### config.mk
export PLATFORM = ihp-sg13g2
export DESIGN_NAME = store_rmw_controller_flat
export DESIGN_NICKNAME = d
export VERILOG_FILES = /design/src/rtl/store_rmw_if.sv /design/src/rtl/store_rmw_controller.sv /design/src/flat_wrapper.sv
export SDC_FILE = /design/constraint.sdc
export NUM_CORES = 1
export LEC_CHECK = 0
export BUFFER_PORTS_ARGS = -buffer_cell sg13g2_buf_4
export CAP_MARGIN = 30
export CORE_MARGIN = 20
export CORE_UTILIZATION = 54
export CTS_CLUSTER_SIZE = 6
export DETAILED_ROUTE_END_ITERATION = 6
export PLACE_DENSITY = 0.88
export REMOVE_ABC_BUFFERS = 1
export SLEW_MARGIN = 20
export SYNTH_ARGS = -nofsm -noshare
export SYNTH_HDL_FRONTEND = slang
export SYNTH_SLANG_ARGS = --single-unit
### constraint.sdc
create_clock -name clk -period 2.58 [get_ports clk]
set_clock_uncertainty 0.2 [all_clocks]
set_input_delay 0.516 -clock clk [delete_from_list [all_inputs] [get_ports clk]]
set_output_delay 0.516 -clock clk [all_outputs]
set_load 0.01 [all_outputs]
### src/rtl/store_rmw_if.sv
// Bus bundle between the main control unit, the store sequencer and the data memory.
// Handshake: start is a request sampled only while busy=0 (IDLE); it is accepted on that clock edge,
// busy rises the following cycle, and done pulses for exactly one cycle to close the operation.
interface store_rmw_if;
  logic        start;
  logic [1:0]  StoreControl;
  logic [31:0] Address;
  logic [31:0] RegB;
  logic [31:0] MemDataIn;
  logic [31:0] MemAddr;
  logic        MemWrite;
  logic [31:0] MemDataOut;
  logic        busy;
  logic        done;
  logic        AddrError;

  modport slave (
    input  start, StoreControl, Address, RegB, MemDataIn,
    output MemAddr, MemWrite, MemDataOut, busy, done, AddrError
  );

  modport master (
    output start, StoreControl, Address, RegB, MemDataIn,
    input  MemAddr, MemWrite, MemDataOut, busy, done, AddrError
  );
endinterface

### src/rtl/store_rmw_controller.sv
// Store sequencer for sb/sh/sw: word stores write directly, byte/half stores read the
// target word, merge the low byte/half of the store data into it and write it back.
module store_rmw_controller #(
  parameter int READ_LAT = 1
) (
  input  logic       clk,
  input  logic       reset,
  store_rmw_if.slave bus,
  output logic [2:0] dbg_state_o
);

  typedef enum logic [2:0] {
    S_IDLE  = 3'd0,
    S_READ  = 3'd1,
    S_MERGE = 3'd2,
    S_WRITE = 3'd3,
    S_DONE  = 3'd4
  } state_t;

  localparam logic [1:0] LAT_INIT = 2'(READ_LAT - 1);

  state_t      state_q, state_d;
  logic [1:0]  sc_q, sc_d;
  logic [1:0]  cnt_q, cnt_d;
  logic [31:0] addr_q, addr_d;
  logic [31:0] data_q, data_d;
  logic [31:0] mdo_q, mdo_d;
  logic        err_q, err_d;
  logic        misaligned;
  logic [31:0] keep_mask;

  always_comb begin
    misaligned = ((bus.StoreControl == 2'd2) && bus.Address[0]) ||
                 ((bus.StoreControl == 2'd3) && (bus.Address[1:0] != 2'b00));
  end

  // Bits set in keep_mask come from memory; the rest come from the store data.
  always_comb begin
    keep_mask = (sc_q == 2'd1) ? 32'hFFFF_FF00 : 32'hFFFF_0000;
  end

  always_ff @(posedge clk or negedge reset) begin
    if (!reset) begin
      state_q <= S_IDLE;
      sc_q    <= 2'd0;
      cnt_q   <= 2'd0;
      addr_q  <= 32'd0;
      data_q  <= 32'd0;
      mdo_q   <= 32'd0;
      err_q   <= 1'b0;
    end else begin
      state_q <= state_d;
      sc_q    <= sc_d;
      cnt_q   <= cnt_d;
      addr_q  <= addr_d;
      data_q  <= data_d;
      mdo_q   <= mdo_d;
      err_q   <= err_d;
    end
  end

  always_comb begin
    state_d = state_q;
    sc_d    = sc_q;
    cnt_d   = cnt_q;
    addr_d  = addr_q;
    data_d  = data_q;
    mdo_d   = mdo_q;
    err_d   = err_q;
    case (state_q)
      S_IDLE: begin
        if (bus.start) begin
          sc_d   = bus.StoreControl;
          addr_d = bus.Address;
          data_d = bus.RegB;
          err_d  = misaligned;
          if (misaligned || (bus.StoreControl == 2'd0)) begin
            state_d = S_DONE;
          end else if (bus.StoreControl == 2'd3) begin
            state_d = S_WRITE;
          end else begin
            cnt_d   = LAT_INIT;
            state_d = S_READ;
          end
        end
      end
      S_READ: begin
        if (cnt_q == 2'd0) begin
          state_d = S_MERGE;
        end else begin
          cnt_d = cnt_q - 2'd1;
        end
      end
      S_MERGE: begin
        // The merged word replaces the latched store data so WRITE has a single source.
        data_d  = (bus.MemDataIn & keep_mask) | (data_q & ~keep_mask);
        state_d = S_WRITE;
      end
      S_WRITE: begin
        mdo_d   = data_q;
        state_d = S_DONE;
      end
      S_DONE: begin
        state_d = S_IDLE;
      end
      default: begin
        state_d = S_IDLE;
      end
    endcase
  end

  // Strobes decode straight from the state register so an async reset drops them at once.
  always_comb begin
    bus.MemAddr    = addr_q;
    bus.MemWrite   = (state_q == S_WRITE);
    bus.MemDataOut = (state_q == S_WRITE) ? data_q : mdo_q;
    bus.busy       = (state_q != S_IDLE);
    bus.done       = (state_q == S_DONE);
    bus.AddrError  = (state_q == S_DONE) && err_q;
    dbg_state_o    = state_q;
  end

endmodule
### src/flat_wrapper.sv
// flat-port wrapper written by rule: the top's interface ports become plain ports
module store_rmw_controller_flat 
#(
  parameter int READ_LAT = 1
)
  (clk, reset, dbg_state_o, bus_start, bus_StoreControl, bus_Address, bus_RegB, bus_MemDataIn, bus_MemAddr, bus_MemWrite, bus_MemDataOut, bus_busy, bus_done, bus_AddrError);
  store_rmw_if bus_i ();
  input  logic clk;
  input  logic reset;
  output logic [2:0] dbg_state_o;
  input wire logic [$bits(bus_i.start)-1:0] bus_start;
  input wire logic [$bits(bus_i.StoreControl)-1:0] bus_StoreControl;
  input wire logic [$bits(bus_i.Address)-1:0] bus_Address;
  input wire logic [$bits(bus_i.RegB)-1:0] bus_RegB;
  input wire logic [$bits(bus_i.MemDataIn)-1:0] bus_MemDataIn;
  output wire logic [$bits(bus_i.MemAddr)-1:0] bus_MemAddr;
  output wire logic [$bits(bus_i.MemWrite)-1:0] bus_MemWrite;
  output wire logic [$bits(bus_i.MemDataOut)-1:0] bus_MemDataOut;
  output wire logic [$bits(bus_i.busy)-1:0] bus_busy;
  output wire logic [$bits(bus_i.done)-1:0] bus_done;
  output wire logic [$bits(bus_i.AddrError)-1:0] bus_AddrError;
  assign bus_i.start = bus_start;
  assign bus_i.StoreControl = bus_StoreControl;
  assign bus_i.Address = bus_Address;
  assign bus_i.RegB = bus_RegB;
  assign bus_i.MemDataIn = bus_MemDataIn;
  assign bus_MemAddr = bus_i.MemAddr;
  assign bus_MemWrite = bus_i.MemWrite;
  assign bus_MemDataOut = bus_i.MemDataOut;
  assign bus_busy = bus_i.busy;
  assign bus_done = bus_i.done;
  assign bus_AddrError = bus_i.AddrError;
  store_rmw_controller #(.READ_LAT(READ_LAT)) u_core (.clk(clk), .reset(reset), .bus(bus_i), .dbg_state_o(dbg_state_o));
endmodule
==> results.md, run 1 <==
- The final count of hold timing violations is 0.
- Measured against its own limit, the worst slew margin works out to 82.6%.
- In this run the worst setup path begins at u_core.dbg_state_o[1].
- TritonCTS built the clock tree.
- The leakage power is 0.316 uW.
- The number of detailed-route iterations in the first pass is 4.
- The number of clock buffers added by TritonCTS is 17.
- The number of design-rule violations left by the first detailed-router iteration is 158.
- The accumulated negative setup slack is 0 ps.
- The post-route cell area is 10900 um^2.
- From bottom edge to top edge, the die measures 162 um.
- Wire segments on Metal3 add up to 6490 um in the final route.
- In this run the critical register-to-register path is captured at u_core.data_q[27].
- At the later pin of the worst-skew pair, clock insertion delay measures 340 ps.
- After clock tree synthesis, the setup repair step added 0 buffers.
- The I/O pin total is 172.
- The placed wire-length estimate is 14200 um.
- For this run, design rule violations remaining after detail routing come to 0.
- Following the worst setup path forward leads to its endpoint at bus_MemDataOut[23].
- For this run, the register share of the synthesized area comes to 63.5%.
- Max-cap violations in this run came to 0.
- At the end of routability-driven placement, the weighted congestion stood at 0.557.
- The share of post-route cells with drive strength above 1 is 34.7%.
- The clock tree root driver cell is buf_4.
- The clock sink count is 104.
- The total power per unit cell area is 605 nW/um^2.
- The per-instance average area after synthesis is 24.7 um^2.
- The aggregate global-route resource usage is 9.23%.
- The critical path is of the reg -> out type.
- Measured along the x axis, the die boundary spans 162 um.
- Of the post-synthesis cell area, the dominant cell type holds 63.5%.
- The number of slew-limit violations in the final report is 0.
- The utilization after layout is 76.4%.
- For this run, the number of standard cells in the final layout without fillers is 536.
- The critical path launch point type is a flip-flop.
- The via count of the first global-routing pass is 3424.
- Once the clock tree was built, the resizer swapped 0 gates to a different size.
- The synthesis warning total is 1.
- The tightest min-delay check is of the reg -> reg type.
- At the pin with the least slew margin, the transition time is 436 ps.
- The number of placement rows is 31.
- The wire length on Metal4 is 394 um.
- The die area is 26200 um^2.
- The main flop type after synthesis is dfrbpq_1.
- For this configuration, the core starts out at a cell density of 56.4%.
- The number of max-fanout violations in the final report came to 1.
- The endpoint arrival time on the critical path is 1680 ps.
- Hold repair after CTS inserted 0 buffers.
- At the worst endpoint, the required time is 1860 ps.
- Setup violations remaining at the end of the flow were counted as 0.
- The startpoint of the lowest-slack register-to-register path is u_core.dbg_state_o[0].
- The largest total area in the synthesized netlist belongs to dfrbpq_1.
- After detailed routing, the average wire length per cell comes to 32.6 um.
- The peak supply drop is 10500 uV.
- The area overhead of the layout relative to synthesis is 35.5%.
- The cell count after placement is 511.
- The time the final worst path needs with I/O delays and setup is 2390 ps.
- The wire length the detailed router placed on Metal2 is 10600 um.
- The period utilization is 92.7%.
- Across all register-to-register paths, the minimum setup slack is 850 ps.
- The global-route wire length before repair is 26600 um.
- The initial antenna violation count is 0.
- The placed standard-cell area is 10400 um^2.
- The final routed wirelength across all metal layers is 17500 um.
- The cell count of the worst reg-to-reg path is 7.
- Setup repair after global routing left no endpoint under its margin.
- The flow ran to the end, but the final reports show violations.
- The number of antenna cells inserted is 0.
- In the final design database the tool counted 631 nets.
- Summed over all layers, the global routing overflow is 0.
- Based on the critical path, the design can be clocked at up to 0.418 GHz.
- The maximum net fanout on the critical path is 8.
- The port buffer count is 163.
- The floorplan step defined a core boundary enclosing 14200 um^2.
- The count of cell types in the netlist is 22.
- The cell count after synthesis came out at 325.
- The uppermost metal layer occupied by signal nets is Metal4.
- The worst setup path is captured at an output port.
- The synthesized netlist occupies a cell area of 8020 um^2.
- The maximum level of the CTS H-tree is 4.
- The largest net degree at the start of global routing is 17.
- Leaving out fill and tap cells, the most frequent cells in the layout are buf_4 (164), dfrbpq_1 (104), mux2_1 (98).
- The final route contains 3130 vias.
- After synthesis, the cell types taking the most area are dfrbpq_1 (64%), mux2_1 (22%), o21ai_1 (2.4%).
- The number of tap cells added at floorplan is 0.
- The largest buffer count on any clock path is 2.
- The number of nets with antenna violations after routing is 0.
- The vias per cell is 5.84.
- Counting flops and latches in the post-synthesis netlist gives 104.
- The checks that failed: fanout limit.
- The clock slew at the register clock pins of the worst setup and hold paths is 40 ps.
- Leaving out fill and tap cells, the most frequent cell in the layout is buf_4.
==> area by class of cell <==
type / count / area, um^2
Clock inverter: 8 / 43.5
Timing Repair Buffer: 203 / 2660
Multi-Input combinational cell: 186 / 2580
Clock buffer: 17 / 392
Fill cell: 542 / 3360
Sequential cell: 104 / 5090
Inverter: 18 / 98.0
==> power by group <==
group / internal, uW / switching (uW)
logic: 1300 / 903
clock network: 477 / 382
registers: 3280 / 235
total: 5050 / 1520
==> synthesized netlist by cell type, types with 4 or more instances <==
cell,instances
nor3_1,4
a22oi_1,9
buf_4,5
or2_1,10
nor2_1,4
o21ai_1,21
inv_1,18
buf_8,5
a21oi_1,6
buf_2,4
mux2_1,98
nand2_1,20
dfrbpq_1,104
==> per-layer routing <==
layer   track usage, %  vias to the layer above
Metal1               -                     1629
Metal2            26.5                     1449
Metal3            12.2                       52
Metal4               0                        0
Metal5               0                        -
==> kinds of logic (layout without fill, tap and decap cells) <==
kind of cell,count (synthesis),after routing,share of synthesized area (%)
AO/OA/AOI/OAI,37,37,4.43
flip-flops,104,104,63.5
AND/OR/NAND/NOR,51,51,5.59
multiplexers,98,98,22.2
buffers and inverters,35,246,4.32
==> per-stage QoR <==
step                      setup slack [ps]  power (uW)  hold slack (ps)
after detailed placement               558        5750             74.1
after floorplan                        403        4630             58.6
after global placement                 627        5660             70.1
after CTS                              171        6630             84.3
after global routing                  72.7        6880             96.0
final                                  188        6570             83.6
==> sequential cells by signal, indices dropped and copies added (netlist names) <==
signal	count
u_core.data_q	32
u_core.bus.MemAddr	32
u_core.dbg_state_o	3
u_core.cnt_q	2
u_core.err_q	1
u_core.sc_q	2
u_core.mdo_q	32
==> critical path: stages, from the launching register on <==
cell and delay (ps):
dfrbpq_1 270, nor2b_2 200, nand2_2 190, buf_2 170, buf_1 200, mux2_1 200, buf_4 110
==> worst min path at each step <==
stage | startpoint | endpoint | slack (ps) | depth (start not counted)
after floorplan | u_core.cnt_q[1] | u_core.cnt_q[1] | 60 | 2
after CTS | u_core.sc_q[1] | u_core.sc_q[1] | 80 | 2
final | u_core.sc_q[1] | u_core.sc_q[1] | 80 | 2
after global placement | u_core.cnt_q[1] | u_core.cnt_q[1] | 70 | 2
after global routing | u_core.sc_q[1] | u_core.sc_q[1] | 100 | 2
after detailed placement | u_core.sc_q[1] | u_core.sc_q[1] | 70 | 2
Power figures use the tool's default switching activity.
==> run 2, diff against run 1 <==
- CORE_ASPECT_RATIO: default -> 0.6
==> results.md, run 2 (synthesis gave the netlist of run 1 again) <==
- The run finished, with violations left.
- The final reports fail on fanout limit.
- For this block, the via count after detailed routing is 3224.
- The Metal3 wirelength from detailed routing is 8520 um.
- The die covers 26500 um^2.
- Post-CTS repair changed the size of 0 cells.
- The via count of the first global-routing pass is 3558.
- Setup violations remaining at the end of the flow were counted as 0.
- The worst setup slack for register-to-register paths is 820 ps.
- The clock tree root driver cell is buf_8.
- The peak supply drop is 6210 uV.
- The final weighted congestion in routability-driven placement is 0.572.
- After clock tree synthesis, the clock-pin slew on the worst setup and hold paths is 30 ps.
- The later pin in the worst-skew pair is clocked with a latency of 290 ps.
- The type of destination of the critical path is an output port.
- In this run the vertical extent of the chip is 134 um.
- Of all nets on the critical path, the largest fanout is 8.
- Summing all flip-flop and latch instances after layout gives 5090 um^2.
- The number of placement rows is 24.
- The core region area is 14200 um^2.
- The slew at the pin closest to its max-slew limit is 469 ps.
- The I/O pin total is 172.
- The type of the worst setup path is reg -> out.
- The number of buffers inserted during clock tree synthesis is 17.
- The area taken by multi-input logic gates is 2580 um^2.
- The tightest slew margin relative to the limit is 81.3%.
- The worst setup path is launched from a flip-flop.
- In this run the remaining antenna-violating nets after routing total 0.
- In this run, post-CTS hold repair placed 0 buffers.
- The number of antenna cells inserted is 0.
- The leakage power is 0.294 uW.
- Static timing analysis puts the maximum clock frequency at 0.434 GHz.
- The number of detailed-route iterations in the first pass is 4.
- The die width is 197 um.
- TritonCTS built the clock tree.
- STA puts the critical path data arrival time at 1590 ps.
- The number of max-fanout violations in the final report came to 1.
- The final count of hold timing violations is 0.
- The vias per cell is 5.96.
- The routed wire length per instance is 32.8 um.
- The share of post-route cells with drive strength above 1 is 34.9%.
- In the final routing, the length of wire on Metal2 measures 9060 um.
- At the placement stage, the worst setup path has a slack of 619 ps.
- The number of slew-limit violations in the final report is 0.
- After layout, the minimum clock period comes to 2310 ps.
- For this configuration, the core starts out at a cell density of 56.3%.
- The aggregate global routing overflow is 0.
- The leading cell type in the layout, fill and taps excluded is buf_4.
- The area overhead of the layout relative to synthesis is 40.4%.
- The number of buffers inserted to repair setup after CTS is 0.
- The placed wire-length estimate is 14500 um.
- After the first detailed-routing iteration, the DRC count stood at 104.
- Across the run, the number of max-cap violations was 0.
- The period utilization is 89.4%.
- The count of filler cells inserted in the layout is 549.
- Summing all placed instances gives a cell area of 10500 um^2.
- The clock sink count is 104.
- Counting tap cells, the placed design contains a total of 516 instances.
- The initial antenna violation count is 0.
- The port buffer count is 163.
- During tapcell insertion the tool placed 0 well taps.
- Entering global routing, the biggest net connects 17 pins.
- The first global-routing pass estimated 26500 um of wire.
- The path type of the worst min-delay path is reg -> reg.
- In the routed design, unresolved DRC markers number 0.
- The maximum level of the CTS H-tree is 4.
- Across every metal layer, demand over resource in global routing totals 9.06%.
- For the worst setup path, the data required time is 1860 ps.
- The final routed wirelength across all metal layers is 17700 um.
- The wire length on Metal4 is 157 um.
- The number of non-filler instances in the completed layout is 541.
- Power spread over the standard cell area amounts to 635 nW/um^2.
- Setup repair after global routing left no endpoint under its margin.
- The post-route cell area is 11300 um^2.
- In the final design database the tool counted 636 nets.
- The largest buffer count on any clock path is 2.
- The final worst setup slack is 273 ps.
- Leaving out fill and tap cells, the most frequent cells in the layout are buf_4 (163), dfrbpq_1 (104), mux2_1 (98).
- The accumulated negative setup slack is 0 ps.
==> run 2: cell count changes in the layout (fill, tap and decap cells not counted) <==
cell	delta
buf_1	+2
buf_2	+3
buf_4	-1
buf_8	-15
buf_16	+16
==> run 2: layout make-up <==
cell class / count / share of cell area [%]
timing repair buffer: 208 / 24.0
clock buffer: 17 / 6.65
multi-input combinational: 186 / 22.9
clock inverter: 8 / 0.386
inverter: 18 / 0.870
sequential: 104 / 45.2
==> run 2: path summary, 6_finish.rpt <==
kind,startpoint,to,cells past startpoint
max in group asynchronous,reset,u_core.data_q[13],4
worst max-delay path,u_core.dbg_state_o[1],bus_MemDataOut[20],6
worst max register to register,u_core.dbg_state_o[0],u_core.data_q[31],7
worst min-delay path,u_core.sc_q[0],u_core.sc_q[0],2
min in group asynchronous,reset,u_core.mdo_q[4],1
worst min register to register,u_core.sc_q[0],u_core.sc_q[0],2
==> run 2: worst max-delay path: stages (launching register included) <==
cell and delay [ps]:
dfrbpq_1 270, nor2b_2 200, nand2_2 150, buf_2 170
buf_1 200, mux2_1 200, buf_4 110
==> run 2: through the flow <==
step | hold slack [ps] | utilization [%] | power (uW)
final | 88.3 | 79.1 | 7160
after global placement | 70.4 | 73.6 | 5690
after floorplan | 58.6 | - | 4630
after global routing | 104 | 79.1 | 7440
after CTS | 87.2 | 79.1 | 7200
after detailed placement | 79.4 | 73.6 | 5780
==> run 2: routing by layer <==
layer   vias up  track usage (%)  share of wire, %
Metal5        -                0                 0
Metal4        0                0              0.89
Metal3       39             15.4                48
Metal2     1546             21.6                51
Metal1     1639                -                 -
==> run 2: report_power, final <==
group,switching (uW),internal (uW)
clock,459,937
combinational,939,1300
sequential,238,3280
total,1640,5520
